$ cat src/rtl/usb_rx_pkg.sv
// Shared types and line constants for the USB receive path.
package usb_rx_pkg;

  typedef enum logic [2:0] {
    DRAIN,
    IDLE,
    RECV,
    STUFF,
    ERROR
  } rx_state_t;

  localparam int   USB_STUFF_LEN = 6;
  localparam logic LINE_J        = 1'b1;
  localparam logic LINE_K        = 1'b0;

endpackage

$ cat src/rtl/lsb_deserializer.sv
// Shifts data bits in LSB-first and strobes word_valid when WIDTH bits are collected.
module lsb_deserializer #(
  parameter int WIDTH = 8
) (
  input  logic                       clock,
  input  logic                       reset,
  input  logic                       data_bit,
  input  logic                       load,
  input  logic                       clear,
  output logic [WIDTH-1:0]           word,
  output logic                       word_valid,
  output logic [$clog2(WIDTH+1)-1:0] bit_cnt
);

  localparam int CW = $clog2(WIDTH+1);
  localparam logic [CW-1:0] LAST = CW'(WIDTH - 1);

  always_ff @(posedge clock) begin
    if (reset) begin
      word       <= '0;
      word_valid <= 1'b0;
      bit_cnt    <= '0;
    end else begin
      word_valid <= 1'b0;
      if (clear) begin
        bit_cnt <= '0;
      end else if (load) begin
        // newest bit enters at the top so the first bit ends up in bit 0
        word <= {data_bit, word[WIDTH-1:1]};
        if (bit_cnt == LAST) begin
          word_valid <= 1'b1;
          bit_cnt    <= '0;
        end else begin
          bit_cnt <= bit_cnt + CW'(1);
        end
      end
    end
  end

endmodule

$ cat src/rtl/nrzi_unstuff_deserializer.sv
// NRZI decode, bit-unstuff and deserialise the receiver bit stream into words.
module nrzi_unstuff_deserializer
  import usb_rx_pkg::*;
#(
  parameter int   WIDTH      = 8,
  parameter int   STUFF_LEN  = USB_STUFF_LEN,
  parameter logic IDLE_LEVEL = LINE_J
) (
  input  logic                       clock,
  input  logic                       reset,
  input  logic                       in_bit,
  input  logic                       dpdm_sending,
  output logic                       out_bit,
  output logic                       bit_valid,
  output logic [WIDTH-1:0]           word,
  output logic                       word_valid,
  output logic                       stuff_err,
  output logic                       done,
  output logic                       partial,
  output logic [$clog2(WIDTH+1)-1:0] residual_cnt
);

  localparam int OW = $clog2(STUFF_LEN + 1);
  localparam int CW = $clog2(WIDTH + 1);
  localparam logic [OW-1:0] ONES_LAST = OW'(STUFF_LEN - 1);
  localparam logic [OW-1:0] ONES_FULL = OW'(STUFF_LEN);

  rx_state_t     state, state_next;
  logic          prev_bit;
  logic [OW-1:0] ones_cnt, ones_next;
  logic [CW-1:0] bit_cnt;
  logic          d;
  logic          emit;
  logic          err_set;
  logic          end_pkt;

  always_comb begin
    d          = (in_bit == prev_bit);
    state_next = state;
    ones_next  = ones_cnt;
    emit       = 1'b0;
    err_set    = 1'b0;
    end_pkt    = 1'b0;
    case (state)
      DRAIN: begin
        if (!dpdm_sending) state_next = IDLE;
      end
      IDLE, RECV: begin
        if (dpdm_sending) begin
          emit       = 1'b1;
          state_next = RECV;
          if (!d) begin
            ones_next = '0;
          end else if (ones_cnt == ONES_LAST) begin
            ones_next  = ONES_FULL;
            state_next = STUFF;
          end else begin
            ones_next = ones_cnt + OW'(1);
          end
        end else if (state == RECV) begin
          end_pkt = 1'b1;
        end
      end
      STUFF: begin
        if (!dpdm_sending) begin
          end_pkt = 1'b1;
        end else if (!d) begin
          ones_next  = '0;
          state_next = RECV;
        end else begin
          err_set    = 1'b1;
          state_next = ERROR;
        end
      end
      ERROR: begin
        if (!dpdm_sending) end_pkt = 1'b1;
      end
      default: state_next = DRAIN;
    endcase
    if (end_pkt) begin
      state_next = IDLE;
      ones_next  = '0;
    end
  end

  // registered stage: every output reflects the sample taken on the previous edge
  always_ff @(posedge clock) begin
    if (reset) begin
      state        <= DRAIN;
      prev_bit     <= IDLE_LEVEL;
      ones_cnt     <= '0;
      out_bit      <= 1'b0;
      bit_valid    <= 1'b0;
      stuff_err    <= 1'b0;
      done         <= 1'b0;
      partial      <= 1'b0;
      residual_cnt <= '0;
    end else begin
      state        <= state_next;
      ones_cnt     <= ones_next;
      prev_bit     <= dpdm_sending ? in_bit : IDLE_LEVEL;
      out_bit      <= emit & d;
      bit_valid    <= emit;
      stuff_err    <= err_set;
      done         <= end_pkt;
      partial      <= end_pkt && (bit_cnt != '0);
      residual_cnt <= end_pkt ? bit_cnt : '0;
    end
  end

  lsb_deserializer #(
    .WIDTH(WIDTH)
  ) u_deser (
    .clock     (clock),
    .reset     (reset),
    .data_bit  (d),
    .load      (emit),
    .clear     (end_pkt),
    .word      (word),
    .word_valid(word_valid),
    .bit_cnt   (bit_cnt)
  );

endmodule
$ cat config.mk
export PLATFORM = ihp-sg13g2
export DESIGN_NAME = nrzi_unstuff_deserializer
export DESIGN_NICKNAME = d
export VERILOG_FILES = /design/src/rtl/usb_rx_pkg.sv /design/src/rtl/lsb_deserializer.sv /design/src/rtl/nrzi_unstuff_deserializer.sv
export SDC_FILE = /design/constraint.sdc
export NUM_CORES = 1
export LEC_CHECK = 0
export BUFFER_PORTS_ARGS = -buffer_cell sg13g2_buf_2
export CAP_MARGIN = 25
export CORE_UTILIZATION = 57
export CTS_BUF_LIST = sg13g2_buf_8
export DETAILED_ROUTE_END_ITERATION = 16
export PLACE_DENSITY = 0.84
export SLEW_MARGIN = 20
export SYNTH_ARGS = -nofsm -noshare
export SYNTH_HDL_FRONTEND = slang
export SYNTH_SLANG_ARGS = --single-unit
$ cat constraint.sdc
create_clock -name clock -period 0.9 [get_ports clock]
set_input_delay 0.18 -clock clock [delete_from_list [all_inputs] [get_ports clock]]
set_output_delay 0.18 -clock clock [all_outputs]
set_load 0.03 [all_outputs]
==> flow_summary.yaml, run 1 <==
worst_setup_path:
  cpPeakStageDelay_ns: 0.20
  path_class: "flop to flop"
  startpoint_type: "flop"
  r2r_slack_ns: 0.04
  crit-reg2reg-launch: "state[1]"
  r2r_end: "u_deser.bit_cnt[3]"
  rr_worst_depth: 5
  path_cells: "xnor2_1, buf_2, nor3_2, nand2_2, and4_1"
  critPathBufInv: 1
  cp_top_family: "simple AND/OR/NAND/NOR gates"
  crit_fanout: 5
  crit_arrival_ns: 0.91
  cp-end-kind: "flop"
  cpMaxStageDelayCell: "dfrbpq_2"
  worstPathRequired_ns: 0.95
yosys:
  yosys_register_bits: 29
  synth_most_common_cell: "dfrbpq_1"
  syn-instance-count: 122
  synth_area_um2: 2313
  yosysTopAreaCellShare_pct: 61.41
  yosys_warnings: 1
  syn_area_per_cell_um2: 18.96
  synth_common_cells: "dfrbpq_1 (29), nand2_1 (22), a21oi_1 (13), nor2_1 (10)"
  yosysUniqueCellTypes: 27
  synth_area_leaders: "dfrbpq_1 (61%), nand2_1 (6.9%), a21oi_1 (5.1%)"
  synth_ff_type: "dfrbpq_1"
  seq_area_frac_synth_pct: 61.41
  yosysTopAreaCell: "dfrbpq_1"
sta:
  tightest_slew_ns: 0.1951
  fmax_ghz: 1.159
  setup_viol: 0
  hold_viol_final: 0
  skew_ns: 0.003017
  slew_headroom_pct: 92.22
  period_needed_ns: 0.8627
  fanout_violations: 0
  rsz0062_at_grt: "true"
  fin_crit_sh_pct: 95.85
  drv_slew: 0
grt:
  track_usage_pct: 6.115
  grt_start_max_net_pins: 9
  grt_pass1_vias: 1010
  antenna_found_initial: 0
  grt_remaining_overflow: 0
  grt_pass1_wl_mm: 6.134
floorplan:
  row_count: 16
  die_h_um: 98.71
  tap_cells: 0
  io_pins: 22
  start_util_pct: 60.37
  die-area_um2: 9743
  coreArea_um2: 3832
  die_w_um: 98.71
cts:
  clk_path_buf_depth: 2
  htreeDepth: 3
  cts_tree: "done"
  clk_latency_ns: 0.16
  clk_pin_slew_ns: 0.03
  cts_buffers: 9
  root_buffer: "buf_8"
  numClockSinks: 29
power:
  power.density_nw_per_um2: 980.0
  p_clk_share_pct: 36.8
  p_seq_share_pct: 58.7
  power.leakage_nw: 68.43
  intPower_mw: 2.560
  power.share.switching_pct: 15.50
  peakVddDrop_mv: 7.608
  p_sw_mw: 0.4697
  comb_power_share_pct: 4.5
routing:
  wl_mm: 3.907
  vias: 1017
  wl_per_cell_um: 19.93
  vias_per_cell: 5.189
  drcViolationCount: 0
  ant_nets: 0
  first_pass_iters: 4
  drt-initial-drc-count: 54
worst_hold_path:
  worstHoldPathType: "input port to flop"
  whs_path_depth: 2
  hold_path.startpoint: "reset"
  min_to: "u_deser.word_valid"
flow_run:
  drv_cap: 0
placed_design:
  hpwl_mm: 2.585
  port_buffers: 21
  dp.cells: 177
  gp_congestion: 0.4628
layout:
  n_fill_cell: 144
  post-route-util_pct: 80.68
  layoutNonFillerInstCount: 196
  nets: 199
  layout-drive-gt1-share_pct: 29.59
  area_growth_pct: 33.65
  n_antenna_cell: 0
run_status:
  status: "finished clean"
## worst max-delay path by stage
stage | start | endpoint | slack, ns | cells past startpoint
after floorplan | state[1] | u_deser.word[1] | 0.06 | 5
after global placement | in_bit | state[0] | 0.02 | 5
after detailed placement | in_bit | state[0] | -0.006 | 5
after CTS | state[0] | u_deser.word[5] | 0.01 | 5
after global routing | state[2] | u_deser.word[5] | -0.03 | 5
final | state[1] | u_deser.bit_cnt[3] | 0.04 | 5
## state kept, by name, indices dropped and copies added, names as in the netlist
signal              flops
u_deser.word            8
residual_cnt            4
u_deser.bit_cnt         4
ones_cnt                3
state                   3
bit_valid               1
done                    1
out_bit                 1
partial                 1
prev_bit                1
stuff_err               1
u_deser.word_valid      1
## metrics by stage
stage	area (um^2)	setup TNS, ns	setup slack [ns]	power, mW	hold WS [ns]
after floorplan	2517	0	0.06215	1.870	0.2381
after detailed placement	2754	-0.01008	-0.005828	1.909	0.2870
after global routing	3092	-0.09282	-0.03111	3.131	0.1832
final	3092	0	0.03733	3.030	0.1873
after global placement	2754	0	0.01596	1.903	0.2779
after CTS	3001	0	0.01309	3.032	0.1806
## logic make-up after synthesis
kind of cell	after synthesis	share of synthesized area (%)
DFF	29	61.41
AOI/OAI and AO/OA	21	9.020
and+or+nand+nor	60	22.67
other	1	0.3137
buffers and inverters	5	2.824
xor gates and xnor gates	6	3.765
## layout make-up
class                           count  area, um^2  share of cell area (%)
Sequential cell                    29        1428                   46.19
Multi-Input combinational cell     87       865.5                   27.99
Timing Repair Buffer               37       348.4                   11.27
Clock buffer                        9       212.3                   6.866
Tie cell                           29       210.5                   6.808
Clock inverter                      3       16.33                  0.5282
Inverter                            2       10.89                  0.3521
## repair_timing
item                                    in CTS  in global routing
hold buffers                                 0                  0
setup buffers                                2                  5
endpoints found under the setup margin       4                 18
pin swaps                                    3                 14
gates resized for setup                      1                 14
## worst register-to-register path: cells and delay by family (launching register included)
family	cells	stage delay [ns]
and+or+nand+nor	3	0.31
buffers and inverters	1	0.12
xor gates and xnor gates	1	0.13
DFF	1	0.20
## layer usage
| layer | routed length [um] | share of wire, % | GRT usage, % |
|---|---|---|---|
| Metal5 | 0 | 0 | 0 |
| Metal4 | 171 | 4.4 | 0.2567 |
| Metal3 | 1504 | 38 | 8.356 |
| Metal2 | 2231 | 57 | 16.99 |
## placed cells by master, fill, tap and decap left out
master / count
nor2_2: 2
xnor2_1: 5
tiehi: 29
xor2_1: 1
a21oi_1: 10
nand2_2: 3
nor3_1: 3
and3_1: 1
a21oi_2: 4
nor2_1: 10
nand2b_2: 1
dfrbpq_1: 25
nor2b_1: 2
and4_1: 1
buf_2: 26
nand2b_1: 1
a221oi_1: 1
dfrbpq_2: 4
a21o_1: 2
nor2b_2: 1
buf_1: 9
nand2_1: 19
or2_2: 2
buf_8: 11
or2_1: 3
and2_1: 4
nand3_1: 2
nor3_2: 4
nor4_1: 1
inv_1: 5
o21ai_1: 4
## power by group through the flow
stage / clock network (mW) / registers (mW) / logic [mW]
4_1_cts: 1.13 / 1.78 / 0.123
5_1_grt: 1.20 / 1.78 / 0.152
2_1_floorplan: 0 / 1.79 / 0.0763
6_report: 1.11 / 1.78 / 0.136
3_5_place_dp: 0 / 1.79 / 0.119
3_3_place_gp: 0 / 1.79 / 0.114
Power figures use the tool's default switching activity.
==> inputs of run 2 (changes only) <==
--- a/config.mk
+++ b/config.mk
@@ -5,12 +5,13 @@
 export SDC_FILE = /design/constraint.sdc
 export NUM_CORES = 1
 export LEC_CHECK = 0
+export ABC_AREA = 1
 export BUFFER_PORTS_ARGS = -buffer_cell sg13g2_buf_2
 export CAP_MARGIN = 25
-export CORE_UTILIZATION = 57
+export CORE_UTILIZATION = 56
 export CTS_BUF_LIST = sg13g2_buf_8
 export DETAILED_ROUTE_END_ITERATION = 16
-export PLACE_DENSITY = 0.84
+export PLACE_DENSITY = 0.83
 export SLEW_MARGIN = 20
 export SYNTH_ARGS = -nofsm -noshare
 export SYNTH_HDL_FRONTEND = slang
==> run 2 against run 1 <==
Net effect:
- the run now ends with negative setup slack unresolved
- fmax fell by 11%
- synthesized cell count up 7.4%
- utilization grew 0.095 points
- via count is 12% higher
- power rose by 11%
- largest power group unchanged
- highest routed layer is now Metal5
==> flow_summary.yaml, run 2 <==
worst_setup_path:
  path_class: "flop to flop"
  cpPeakStageDelay_ns: 0.20
  cp_top_family: "simple AND/OR/NAND/NOR gates"
  cp-end-kind: "flop"
  path_cells: "nor2_2, nor3_2, nand2_2, buf_8, o21ai_1, a21oi_1"
  cpMaxStageDelayCell: "dfrbpq_2"
  crit_arrival_ns: 1.00
  crit_fanout: 7
  worstPathRequired_ns: 0.93
  startpoint_type: "flop"
  critPathBufInv: 1
routing:
  wl_per_cell_um: 21.91
  ant_nets: 0
  wl_metal3_mm: 1.692
  vias_per_cell: 5.405
  first_pass_iters: 4
  metal2Wirelength_mm: 2.698
  drt-initial-drc-count: 85
  dr_wl_metal4_um: 192
  wl_mm: 4.601
  vias: 1135
  drcViolationCount: 0
sta:
  rsz0062_at_grt: "true"
  slew_headroom_pct: 93.23
  fin_ws_ns: -0.06563
  setup_viol: 15
  tightest_slew_ns: 0.1698
  skew_ns: 0.002450
  finalSetupTns_ns: -0.2950
  drv_slew: 0
  period_needed_ns: 0.9656
  hold_viol_final: 0
  fin_crit_sh_pct: 107.3
  fanout_violations: 0
  whs_ns: 0.2037
  fmax_ghz: 1.036
cts:
  cts_buffers: 9
  htreeDepth: 3
  clk_path_buf_depth: 2
  clk_pin_slew_ns: 0.03
  cts_tree: "done"
  numClockSinks: 29
  clk_latency_ns: 0.16
  root_buffer: "buf_8"
grt:
  grt_pass1_vias: 1138
  grt_start_max_net_pins: 9
  track_usage_pct: 7.380
  groute.layer.metal4.usage_pct: 0
  top_usage_layer: "Metal2"
  gr-usage-metal2_pct: 21.17
  grt_remaining_overflow: 0
  grt_pass1_wl_mm: 7.329
  antenna_found_initial: 0
  use_metal3_pct: 9.812
yosys:
  yosys_register_bits: 29
  seq_area_frac_synth_pct: 61.90
  yosysTopAreaCell: "dfrbpq_1"
  yosys_warnings: 1
  synth_most_common_cell: "dfrbpq_1"
  yosysUniqueCellTypes: 23
  synth_ff_type: "dfrbpq_1"
  synth_area_um2: 2295
  synth_common_cells: "dfrbpq_1 (29), a21oi_1 (17), inv_1 (16), nand2_1 (14), nor2_1 (11)"
  syn-instance-count: 131
  syn_area_per_cell_um2: 17.52
  synth_area_leaders: "dfrbpq_1 (62%), a21oi_1 (6.7%), nand2_1 (4.4%)"
  yosysTopAreaCellShare_pct: 61.90
placed_design:
  port_buffers: 21
  place_area_um2: 2763
  dp.cells: 191
  hpwl_mm: 2.997
  dp_worst_setup_slack_ns: -0.05638
  gp_congestion: 0.4529
floorplan:
  die-area_um2: 9805
  start_util_pct: 59.90
  tap_cells: 0
  die_h_um: 99.02
  die_w_um: 99.02
  row_count: 16
  io_pins: 22
  coreArea_um2: 3832
layout:
  final_common_cell: "tiehi"
  post-route-util_pct: 80.78
  layout-drive-gt1-share_pct: 26.67
  largest_register_ffs: 8
  area_growth_pct: 34.86
  max_flop_register: "u_deser.word"
  final_area_um2: 3095
  layoutNonFillerInstCount: 210
  final_cell_mix: "tiehi (29), dfrbpq_1 (27), buf_2 (25)"
  n_antenna_cell: 0
  nets: 213
  n_fill_cell: 150
  largestRegisters: "u_deser.word x8, residual_cnt x4, u_deser.bit_cnt x4"
power:
  peakVddDrop_mv: 5.592
  total_power_mw: 3.363
  power.density_nw_per_um2: 1086
  power.leakage_nw: 66.86
worst_hold_path:
  worstHoldPathType: "input port to flop"
run_status:
  violations: "negative setup slack"
  status: "finished, violations left"
flow_run:
  drv_cap: 0
## run 2: changes by cell type in the layout (fill, tap and decap cells not counted), sizes merged, moves of 5 or more
| cell | change |
|---|---|
| o21ai | +6 |
| inv | +18 |
| or2 | -5 |
| nand2 | -6 |
## run 2: metal layers
layer | vias up | share of wire (%)
Metal5 | - | 0.37
Metal2 | 517 | 59
Metal4 | 2 | 4.2
Metal1 | 579 | -
Metal3 | 37 | 37
## run 2: worst paths after layout
check | slack (ns) | cells past startpoint | start | to
max | -0.07 | 6 | state[1] | u_deser.word[4]
min | 0.20 | 2 | reset | u_deser.word[7]
max reg2reg | -0.07 | 6 | state[1] | u_deser.word[4]
min reg2reg | 0.28 | 1 | u_deser.bit_cnt[3] | u_deser.word_valid
## run 2: cells by family (layout without fill, tap and decap cells)
family | Yosys count | count (layout) | synth area share (%)
and+or+nand+nor | 49 | 49 | 18.97
DFF | 29 | 29 | 61.90
AOI/OAI and AO/OA | 27 | 27 | 10.67
buffers and inverters | 22 | 73 | 6.245
xor gates and xnor gates | 3 | 3 | 1.897
other | 1 | 29 | 0.3162
## run 2: cell type report
class	count	area, um^2	share of cell area (%)
flip-flops and latches	29	1424	46.01
inverters	20	121.6	3.927
tie cells	29	210.5	6.800
clock inverters	3	16.33	0.5275
clock buffers	9	212.3	6.858
multi-input cells	79	751.2	24.27
repair buffers	41	359.3	11.61
## run 2: report_power, final
group          switching, mW  internal, mW  total (mW)
combinational          0.229         0.130       0.359
clock                  0.370         0.741        1.11
sequential            0.0410          1.85        1.89
total                  0.640          2.72        3.36
## run 2: timing repair
action                                  in CTS  in global routing
setup buffers                                4                  4
gates resized for setup                      6                  7
endpoints found under the setup margin      19                 26
hold buffers                                 0                  0
pin swaps                                    4                  6
==> inputs of run 3 (changes only) <==
--- a/config.mk
+++ b/config.mk
@@ -8,11 +8,13 @@
 export ABC_AREA = 1
 export BUFFER_PORTS_ARGS = -buffer_cell sg13g2_buf_2
 export CAP_MARGIN = 25
-export CORE_UTILIZATION = 56
+export CORE_UTILIZATION = 57
 export CTS_BUF_LIST = sg13g2_buf_8
+export CTS_CLUSTER_DIAMETER = 80
 export DETAILED_ROUTE_END_ITERATION = 16
 export PLACE_DENSITY = 0.83
 export SLEW_MARGIN = 20
 export SYNTH_ARGS = -nofsm -noshare
 export SYNTH_HDL_FRONTEND = slang
+export SYNTH_HIERARCHICAL = 1
 export SYNTH_SLANG_ARGS = --single-unit
==> constraint.sdc (replaced) <==
create_clock -name clock -period 0.9 [get_ports clock]
set_input_delay 0.18 -clock clock [delete_from_list [all_inputs] [get_ports clock]]
set_output_delay 0.18 -clock clock [all_outputs]
set_load 0.1 [all_outputs]
==> run 3 against run 2 <==
Net effect:
- the run still ends with negative setup slack unresolved
- sequential power fell by 4%
- combinational power shrank 20%
- final area grew 9.8%
- worst hold slack got worse by 0.035 ns
- power decreased by 3.8%
- fmax increased by 5.0%
- largest cell class unchanged
- count of clock-buffer cells in the layout unchanged
==> flow_summary.yaml, run 3 <==
run_status:
  status: "finished, violations left"
  violations: "negative setup slack"
yosys:
  seq_area_frac_synth_pct: 57.49
  synth_area_um2: 2471
  yosysTopAreaCellShare_pct: 57.49
  yosysTopAreaCell: "dfrbpq_1"
  syn_area_per_cell_um2: 17.40
  synth_ff_type: "dfrbpq_1"
  yosysUniqueCellTypes: 23
  synth_most_common_cell: "dfrbpq_1"
  yosys_warnings: 4
  synth_common_cells: "dfrbpq_1 (29), nor2_1 (28), inv_1 (14), nand2_1 (14), nor3_2 (11)"
  yosys_register_bits: 29
  syn-instance-count: 142
  synth_area_leaders: "dfrbpq_1 (57%), nor2_1 (8.2%), nor3_2 (7.3%)"
sta:
  hold_viol_final: 0
  tightest_slew_ns: 0.2427
  slew_headroom_pct: 90.32
  fmax_ghz: 1.087
  rsz0062_at_grt: "true"
  setup_viol: 3
  fin_crit_sh_pct: 102.2
  fin_ws_ns: -0.01957
  skew_ns: 0.003328
  period_needed_ns: 0.9196
  fanout_violations: 0
  drv_slew: 0
worst_setup_path:
  crit-reg2reg-launch: "state[1]"
  cp_top_family: "simple AND/OR/NAND/NOR gates"
  crit_cells: 8
  crit_fanout: 8
  startpoint_type: "flop"
  r2r_end: "u_deser/word[1]"
  cpPeakStageDelay_ns: 0.20
  cpMaxStageDelayCell: "dfrbpq_2"
  r2r_slack_ns: -0.02
  path_class: "flop to flop"
  rr_worst_depth: 8
  cp-end-kind: "flop"
  worstPathRequired_ns: 0.93
  crit_path_end: "u_deser/word[1]"
  crit_arrival_ns: 0.95
  startpoint: "state[1]"
  critPathBufInv: 3
  path_cells: "nor2_2, inv_2, a21oi_2, inv_4, nand2_2, buf_8, nor2_1, nor3_2"
layout:
  largest_register_ffs: 8
  largestRegisters: "u_deser/word x8, residual_cnt x4, u_deser/bit_cnt x4"
  n_antenna_cell: 0
  layout-drive-gt1-share_pct: 37.39
  nets: 229
  final_common_cell: "tiehi"
  max_flop_register: "u_deser/word"
  post-route-util_pct: 81.01
  area_growth_pct: 37.52
  final_cell_mix: "tiehi (29), dfrbpq_1 (26), buf_2 (24)"
floorplan:
  io_pins: 22
  die_h_um: 100.8
  row_count: 17
  coreArea_um2: 4195
  tap_cells: 0
  die-area_um2: 10170
  die_w_um: 100.8
  start_util_pct: 58.91
routing:
  drt-initial-drc-count: 55
  vias_per_cell: 4.987
  ant_nets: 0
  drcViolationCount: 0
  wl_mm: 4.439
  first_pass_iters: 4
  wl_per_cell_um: 19.30
  vias: 1147
cts:
  clk_path_buf_depth: 2
  htreeDepth: 3
  clk_pin_slew_ns: 0.03
  root_buffer: "buf_8"
  numClockSinks: 29
  cts_tree: "done"
  cts_buffers: 9
  clk_latency_ns: 0.16
placed_design:
  hpwl_mm: 3.109
  gp_congestion: 0.4892
  port_buffers: 21
  dp_worst_setup_slack_ns: -0.06523
grt:
  grt_pass1_wl_mm: 6.890
  grt_pass1_vias: 1090
  track_usage_pct: 6.221
  grt_remaining_overflow: 0
  grt_start_max_net_pins: 9
  antenna_found_initial: 0
power:
  power.leakage_nw: 74.33
  peakVddDrop_mv: 4.525
  power.density_nw_per_um2: 952.1
flow_run:
  drv_cap: 0
worst_hold_path:
  worstHoldPathType: "input port to flop"
-- run 3: cell count changes in the layout (fill, tap and decap cells not counted), sizes merged, moves of 2 or more --
cell,before,now
a21oi,17,8
buf,50,55
nor2,16,31
nor2b,4,6
nor3,6,16
o21ai,10,2
xnor2,2,4
-- run 3: repair_timing --
item                       CTS  global route
setup endpoints to repair   14            23
pin swaps                    6            11
resized for setup            9            22
setup buffers                1             4
hold buffers                 0             0
-- run 3: final cells by class --
class	instances	area [um^2]
Fill cell	162	796.5
Sequential cell	29	1426
Timing Repair Buffer	46	393.7
Tie cell	29	210.5
Clock buffer	9	212.3
Clock inverter	7	38.10
Inverter	17	130.6
Multi-Input combinational cell	93	987.0
-- run 3: cells by family after synthesis --
group | count (synthesis) | synth area share [%]
buf+inv | 18 | 5.213
compound gates | 10 | 4.112
other cells | 2 | 0.5874
flops | 29 | 57.49
xor+xnor | 5 | 2.937
simple gates | 78 | 29.66
-- run 3: per-layer routing --
metal / vias to the layer above / part of all wire, % / wire, um / GRT usage (%)
Metal2: 487 / 62 / 2763 / 19.07
Metal1: 619 / - / - / -
Metal5: - / 0 / 0 / 0
Metal3: 41 / 33 / 1483 / 7.500
Metal4: 0 / 4.3 / 191 / 0
-- run 3: worst reg2reg max path: cells and delay by family, from the launching register on --
| family | cells | stage delay [ns] |
|---|---|---|
| AOI/OAI and AO/OA | 1 | 0.10 |
| and+or+nand+nor | 4 | 0.31 |
| DFF | 1 | 0.20 |
| buffers and inverters | 3 | 0.18 |
-- run 3: where the power goes --
part	internal (mW)	switching, mW
Combinational	0.0828	0.205
Sequential	1.79	0.0242
Clock	0.755	0.376
Total	2.63	0.606
-- run 3: metrics by stage --
stage / setup TNS, ns / power (mW) / cell area, um^2 / hold slack (ns) / std cells
5_1_grt: -0.9447 / 3.346 / 3398 / 0.1713 / 230
3_3_place_gp: -0.1755 / 2.074 / 3005 / 0.2877 / 209
3_5_place_dp: -0.6170 / 2.082 / 3005 / 0.3014 / 209
2_1_floorplan: 0 / 2.013 / 2674 / 0.2359 / 169
4_1_cts: -0.004629 / 3.232 / 3291 / 0.1509 / 226
6_report: -0.02825 / 3.236 / 3398 / 0.1686 / 230
-- run 3: worst min-delay path by stage --
stage                                     to  cells past startpoint  slack (ns)                from
after floorplan                    bit_valid                      1        0.24               reset
after global placement    u_deser/word_valid                      1        0.29  u_deser/bit_cnt[3]
after detailed placement     residual_cnt[2]                      2        0.30  u_deser/bit_cnt[2]
after CTS                          stuff_err                      2        0.15               reset
after global routing               stuff_err                      2        0.17               reset
final                              stuff_err                      2        0.17               reset
